--- src/rtl/pep_mmacc_common_param_pkg.sv ---
// mmacc shared constants and GRAM arbiter types.
// Class indices fix the row order of the garb avail vector.
package pep_mmacc_common_param_pkg;

  localparam int SRC_NB       = 6;
  localparam int GARB_GRAM_NB = 4;
  localparam int GARB_LEN_W   = 6;

  localparam int GARB_SRC_LDG      = 0;
  localparam int GARB_SRC_SXT      = 1;
  localparam int GARB_SRC_ACC_WR   = 2;
  localparam int GARB_SRC_ACC_RD   = 3;
  localparam int GARB_SRC_FEED_DAT = 4;
  localparam int GARB_SRC_FEED_ROT = 5;

  typedef struct packed {
    logic [GARB_GRAM_NB-1:0] gram_1h;
    logic [GARB_LEN_W-1:0]   len;
  } garb_req_t;

  typedef enum logic {
    GARB_IDLE = 1'b0,
    GARB_BUSY = 1'b1
  } garb_bank_state_e;

  // acc_wr > acc_rd > feed_rot > feed_dat > sxt > ldg
  function automatic logic [SRC_NB-1:0] garb_pick(
    input logic [SRC_NB-1:0] pool
  );
    garb_pick = '0;
    priority case (1'b1)
      pool[GARB_SRC_ACC_WR]:
        garb_pick[GARB_SRC_ACC_WR] = 1'b1;
      pool[GARB_SRC_ACC_RD]:
        garb_pick[GARB_SRC_ACC_RD] = 1'b1;
      pool[GARB_SRC_FEED_ROT]:
        garb_pick[GARB_SRC_FEED_ROT] = 1'b1;
      pool[GARB_SRC_FEED_DAT]:
        garb_pick[GARB_SRC_FEED_DAT] = 1'b1;
      pool[GARB_SRC_SXT]:
        garb_pick[GARB_SRC_SXT] = 1'b1;
      pool[GARB_SRC_LDG]:
        garb_pick[GARB_SRC_LDG] = 1'b1;
      default:
        garb_pick = '0;
    endcase
  endfunction

endpackage

--- src/rtl/pep_mmacc_gram_arb_bank.sv ---
// Single GRAM bank slot: owner, burst counter and priority picker.
// Re-arbitrates on the last owned cycle so bursts chain without a bubble.
module pep_mmacc_gram_arb_bank
  import pep_mmacc_common_param_pkg::*;
#(
  parameter int LEN_W = GARB_LEN_W
) (
  input  logic                         clk,
  input  logic                         s_rst_n,
  input  logic [SRC_NB-1:0]            cand,
  input  logic [SRC_NB-1:0]            prom,
  input  logic [SRC_NB-1:0][LEN_W-1:0] src_len,
  output logic [SRC_NB-1:0]            win,
  output logic [SRC_NB-1:0]            owner,
  output logic                         last,
  output logic                         ovl
);

  garb_bank_state_e  state;
  logic [LEN_W-1:0]  cnt;
  logic [LEN_W-1:0]  win_len;
  logic [SRC_NB-1:0] pool;
  logic              arb_en;

  assign last   = (state == GARB_BUSY) && (cnt == LEN_W'(1));
  assign arb_en = (state == GARB_IDLE) || last;

  assign pool = |(cand & prom) ? (cand & prom) : cand;
  assign win  = arb_en ? garb_pick(pool) : '0;

  always_comb begin
    win_len = '0;
    for (int c = 0; c < SRC_NB; c++) begin
      if (win[c]) win_len = win_len | src_len[c];
    end
  end

  assign ovl = |(owner & (owner - 1'b1));

  always_ff @(posedge clk or negedge s_rst_n) begin
    if (!s_rst_n) begin
      state <= GARB_IDLE;
      cnt   <= '0;
      owner <= '0;
    end else if (arb_en) begin
      if (|win) begin
        state <= GARB_BUSY;
        cnt   <= win_len;
        owner <= win;
      end else begin
        state <= GARB_IDLE;
        cnt   <= '0;
        owner <= '0;
      end
    end else begin
      cnt <= cnt - 1'b1;
    end
  end

endmodule

--- src/rtl/pep_mmacc_gram_arb.sv ---
// GRAM bank time-slot arbiter for the six mmacc access classes.
// Starvation promotion: PEP_MMACC_GARB_STARVE_GUARD_EN.
module pep_mmacc_gram_arb
  import pep_mmacc_common_param_pkg::*;
#(
  parameter int GRAM_NB   = GARB_GRAM_NB,
  parameter int LEN_W     = GARB_LEN_W,
  parameter int STARVE_TH = 32
) (
  input  logic                      clk,
  input  logic                      s_rst_n,
  input  logic [SRC_NB-1:0]         src_req_vld,
  output logic [SRC_NB-1:0]         src_req_rdy,
  input  logic [SRC_NB*GRAM_NB-1:0] src_req_gram_1h,
  input  logic [SRC_NB*LEN_W-1:0]   src_req_len,
  output logic [SRC_NB*GRAM_NB-1:0] garb_avail_1h,
  output logic [GRAM_NB-1:0]        gram_busy,
  output logic [1:0]                error
);

  logic [SRC_NB-1:0][GRAM_NB-1:0] req_1h;
  logic [SRC_NB-1:0][GRAM_NB-1:0] avail;
  logic [SRC_NB-1:0][LEN_W-1:0]   req_len;
  logic [GRAM_NB-1:0][SRC_NB-1:0] cand;
  logic [GRAM_NB-1:0][SRC_NB-1:0] win;
  logic [GRAM_NB-1:0][SRC_NB-1:0] owner;
  logic [GRAM_NB-1:0]             last;
  logic [GRAM_NB-1:0]             ovl;
  logic [SRC_NB-1:0]              legal;
  logic [SRC_NB-1:0]              hold;
  logic [SRC_NB-1:0]              won;
  logic [SRC_NB-1:0]              prom;
  logic [SRC_NB-1:0]              acc;

  assign req_1h  = src_req_gram_1h;
  assign req_len = src_req_len;

  always_comb begin
    legal = '0;
    for (int c = 0; c < SRC_NB; c++) begin
      legal[c] = (req_1h[c] != '0)
              && ((req_1h[c] & (req_1h[c] - 1'b1)) == '0)
              && (req_len[c] != '0);
    end
  end

  // A class is held off while a burst of its own runs past this cycle.
  always_comb begin
    hold      = '0;
    avail     = '0;
    gram_busy = '0;
    for (int b = 0; b < GRAM_NB; b++) begin
      gram_busy[b] = |owner[b];
      for (int c = 0; c < SRC_NB; c++) begin
        hold[c]     = hold[c] | (owner[b][c] & ~last[b]);
        avail[c][b] = owner[b][c];
      end
    end
  end

  always_comb begin
    cand = '0;
    for (int b = 0; b < GRAM_NB; b++) begin
      for (int c = 0; c < SRC_NB; c++) begin
        cand[b][c] = src_req_vld[c] & legal[c]
                   & ~hold[c] & req_1h[c][b];
      end
    end
  end

  for (genvar b = 0; b < GRAM_NB; b++) begin : g_bank
    pep_mmacc_gram_arb_bank #(
      .LEN_W (LEN_W)
    ) u_bank (
      .clk     (clk),
      .s_rst_n (s_rst_n),
      .cand    (cand[b]),
      .prom    (prom),
      .src_len (req_len),
      .win     (win[b]),
      .owner   (owner[b]),
      .last    (last[b]),
      .ovl     (ovl[b])
    );
  end

  always_comb begin
    won = '0;
    for (int b = 0; b < GRAM_NB; b++) won = won | win[b];
  end

  // Illegal requests are swallowed on the spot; legal ones wait for a win.
  assign src_req_rdy = {SRC_NB{s_rst_n}} & src_req_vld
                     & ~hold & (~legal | won);
  assign acc           = src_req_vld & src_req_rdy;
  assign garb_avail_1h = avail;

  always_ff @(posedge clk or negedge s_rst_n) begin
    if (!s_rst_n) begin
      error <= '0;
    end else begin
      if (|(acc & ~legal)) error[0] <= 1'b1;
      if (|ovl)            error[1] <= 1'b1;
    end
  end

`ifdef PEP_MMACC_GARB_STARVE_GUARD_EN
  localparam int WAIT_W = $clog2(STARVE_TH) + 1;
  localparam logic [WAIT_W-1:0] WAIT_MAX = WAIT_W'(STARVE_TH);

  logic [SRC_NB-1:0][WAIT_W-1:0] wait_cnt;

  always_ff @(posedge clk or negedge s_rst_n) begin
    if (!s_rst_n) begin
      wait_cnt <= '0;
    end else begin
      for (int c = 0; c < SRC_NB; c++) begin
        if (acc[c])
          wait_cnt[c] <= '0;
        else if (src_req_vld[c] && wait_cnt[c] != WAIT_MAX)
          wait_cnt[c] <= wait_cnt[c] + 1'b1;
      end
    end
  end

  always_comb begin
    prom = '0;
    for (int c = 0; c < SRC_NB; c++) begin
      prom[c] = (wait_cnt[c] >= WAIT_MAX);
    end
  end
`else
  logic starve_th_unused;
  assign starve_th_unused = STARVE_TH[0];
  assign prom             = '0;
`endif

endmodule

--- config.mk ---
export PLATFORM = asap7
export DESIGN_NAME = pep_mmacc_gram_arb
export DESIGN_NICKNAME = d
export VERILOG_FILES = /design/src/rtl/pep_mmacc_common_param_pkg.sv /design/src/rtl/pep_mmacc_gram_arb_bank.sv /design/src/rtl/pep_mmacc_gram_arb.sv
export SDC_FILE = /design/constraint.sdc
export NUM_CORES = 1
export LEC_CHECK = 0
export ABC_CLOCK_PERIOD_IN_PS = 1390
export BUFFER_PORTS_ARGS = -buffer_cell BUFx2_ASAP7_75t_R
export CAP_MARGIN = 20
export CORE_MARGIN = 3
export CORE_UTILIZATION = 60
export CORNER = WC
export DETAILED_ROUTE_END_ITERATION = 16
export PLACE_DENSITY = 0.85
export SYNTH_ARGS = -nofsm -noshare
export SYNTH_HDL_FRONTEND = slang
export SYNTH_SLANG_ARGS = --single-unit
--- constraint.sdc ---
# times in ps, capacitances in fF
create_clock -name clk -period 1390 [get_ports clk]
set_input_delay 278 -clock clk [delete_from_list [all_inputs] [get_ports clk]]
set_output_delay 278 -clock clk [all_outputs]
set_load 1 [all_outputs]
==> summary.txt <==
Cells and area
  • Commonest cells after routing, fill and taps aside: 104 x BUFx2, 97 x INVx1, 54 x DFFASRHQNx1, 54 x TIEHIx1, 45 x OR3x1
  • Final design utilization: 0.700
  • Most common cell after layout, fill and taps aside: BUFx2
  • Final nets: 857
  • Synthesis-to-finish area growth: 12.2%
  • Share of layout cells above drive strength 1: 0.338
  • Fillers: 705
  • Final instance area: 92.6 µm²
  • Final non-filler cell total: 874
  • ANT cells: 0

Global route
  • Gr ovfl total: 0
  • Pin count of the biggest net entering global routing: 42
  • GRT Total Usage: 0.0982
  • Vias in the first global route: 6925
  • First-pass GRT wire length: 3.92 mm

Worst setup path
  • R2R Setup Slk: 559 ps
  • Reg2Reg Capture Point: g_bank[2].u_bank.cnt[5]
  • Stages on worst setup path: 10
  • Worst Setup EP: src_req_rdy[0]
  • CP required: 1112 ps
  • Critical path's most frequent cell: BUFx2
  • Slowest cell on crit path: AO32x1
  • Reg2Reg Depth: 9
  • Critical Path Max Stage Delay: 139 ps
  • Buffer and inverter count on the worst path: 3
  • Reg-to-reg startpoint: g_bank[1].u_bank.state
  • Setup crit end kind: output port
  • Crit path max-delay family: compound AO/OA/AOI/OAI gates
  • Arr. time, crit path: 934 ps
  • Crit path kind: flop to output port
  • Critical-path cell list: INVx2, AND5x2, OA22x2, AND4x1, BUFx2, AO32x1, OR3x1, OAI22x1, OA31x2, BUFx2
  • Critical path startpoint category: flop
  • Critical Path Source: g_bank[1].u_bank.state
  • Critical Path Fanout Max: 19

Timing
  • Relative slew slack: 0.364
  • Final Hold Viols: 0
  • Slew Limit Fails: 0
  • Tcrit/Tclk final: 0.872
  • Worst clock skew: 7.52 ps
  • Maximum clock rate: 825 MHz
  • # setup viols final: 0
  • RSZ-0062 raised after global routing: false
  • Worst-Margin Slew: 204 ps
  • Total Neg Setup Slack: 0 ps
  • Min Tclk post-route: 1212 ps

Route
  • M4 wire length: 575 µm
  • Antenna-violating nets left: 0
  • Post-Route WL: 2.68 mm
  • Routed length on M3: 1.21 mm
  • Number of vias in the routed layout: 7741
  • Wl on M2: 707 µm
  • Drt via density: 8.86
  • DRT iter0 DRCs: 384
  • Average wire per standard cell: 3.06 µm
  • Pre-antenna DRT Iters: 4
  • DRC errors left: 0

Die
  • Height of the chip: 17.7 µm
  • Initial core utilization: 0.623
  • Rows: 42
  • Die Wd: 17.7 µm
  • Core area: 132 µm²
  • I/O pin total: 104
  • Die ar.: 314 µm²

Placed design
  • Inst Count DP: 866
  • IO buf count: 103
  • Detail Placement HPWL: 2.22 mm
  • Placed inst area: 91.7 µm²
  • Routability cong.: 0.686

Power
  • Power Dens Cells: 2100 nW/µm²
  • Maximum vdd drop: 1030 µV
  • Static Leak: 1030 nW

Synth
  • Mapped cell area: 82.5 µm²
  • Top cell type by total area after synthesis: DFFASRHQNx1
  • Most used DFF post-synth: DFFASRHQNx1
  • Sequential fraction of the synthesis area: 0.248
  • Netlist cell types: 45
  • Synth area leaders: DFFASRHQNx1 25%, INVx1 5.1%, OR3x1 4.8%
  • Yosys top cell area share: 0.248
  • Yosys reg bits: 54
  • Syn Area/Cell: 0.127 µm²
  • Synth warn: 1
  • Asr flop ratio synth: 1.00
  • Mapped Cells: 651

Clock network
  • Setup Fix Bufs, Post-CTS: 0
  • CTS tree: done
  • Clock Sinks: 54
  • Cts-stage hold buffer count: 0
  • TritonCTS buffer count: 5
  • H-tree depth: 2
  • CTS clk-pin slew, worst paths: 48 ps
  • Clk root buf: BUFx4
  • Clk buf depth: 2
  • Clock Latency Late Sink: 91 ps
  • Post-CTS Resized: 0

Run status
  • Status: finished, final reports clean

Hold path
  • Min-Delay Path Depth: 2
  • Hold WC Path Type: flop to flop

Run
  • Number of max-cap violations: 0
-- worst register-to-register path: cells and delay by family, from the launching register on --
family                 cells  stage delay, ps
and+or+nand+nor            4             294
AOI/OAI and AO/OA          3             291
DFF                        1             126
buffers and inverters      2             119
-- metrics by stage --
| step | hold slack (ps) | setup slack [ps] | total power, mW |
|---|---|---|---|
| 2_1_floorplan | 97.1 | 408 | 0.157 |
| 3_3_place_gp | 113 | 257 | 0.172 |
| 3_5_place_dp | 112 | 242 | 0.173 |
| 4_1_cts | 111 | 196 | 0.192 |
| 5_1_grt | 115 | 162 | 0.200 |
| 6_report | 113 | 178 | 0.194 |
-- report_power, final --
part	internal [mW]	switching, mW
Sequential	0.0393	0.0117
Clock	0.00751	0.0120
Combinational	0.0598	0.0629
Total	0.107	0.0865
-- cell usage after synthesis, types with 18 or more instances --
cell and number:
AND2x2 35, AND3x1 31, AND4x1 32, AO21x1 42, AO221x1 19, AO32x1 18
DFFASRHQNx1 54, INVx1 97, NOR2x1 19, OR2x2 19, OR3x1 45, OR4x1 30
-- registers in the layout (all words and copies together), names as in the netlist --
signal	flops
g_bank.u_bank.state	4
error	2
g_bank.u_bank.owner	24
g_bank.u_bank.cnt	24
-- metal layers --
metal / global-route usage / vias to the layer above / share of wire
M1: - / 2679 / -
M3: 0.191 / 958 / 0.45
M6: 0 / 0 / 0.0052
M5: 0.0346 / 12 / 0.065
M4: 0.0570 / 174 / 0.21
M2: 0.197 / 3918 / 0.26
M7: 0 / - / 0
-- cell families after synthesis --
group,share of synthesized area
AND/OR/NAND/NOR,0.337
AO/OA/AOI/OAI,0.295
buffers and inverters,0.0939
flip-flops,0.248
XOR/XNOR,0.0253
other,0.000530
-- worst min path at each step --
stage | from | end | slack, ps
after floorplan | g_bank[2].u_bank.owner[0] | g_bank[2].u_bank.owner[0] | 97
after global placement | g_bank[2].u_bank.owner[5] | g_bank[2].u_bank.owner[5] | 113
after detailed placement | g_bank[2].u_bank.owner[0] | g_bank[2].u_bank.owner[0] | 112
after CTS | g_bank[2].u_bank.owner[0] | g_bank[2].u_bank.owner[0] | 111
after global routing | g_bank[2].u_bank.owner[0] | g_bank[2].u_bank.owner[0] | 115
final | error[0] | error[0] | 113
-- cell type report --
| cell class | count | area (µm²) | share of cell area |
|---|---|---|---|
| Multi-Input combinational cell | 467 | 54.2 | 0.586 |
| Sequential cell | 54 | 20.5 | 0.221 |
| Timing Repair Buffer | 105 | 7.67 | 0.0829 |
| Inverter | 102 | 4.56 | 0.0493 |
| Tap cell | 84 | 2.45 | 0.0265 |
| Tie cell | 54 | 2.36 | 0.0255 |
| Clock buffer | 6 | 0.685 | 0.00740 |
| Clock inverter | 2 | 0.146 | 0.00158 |
(Power assumes the default switching activity.)
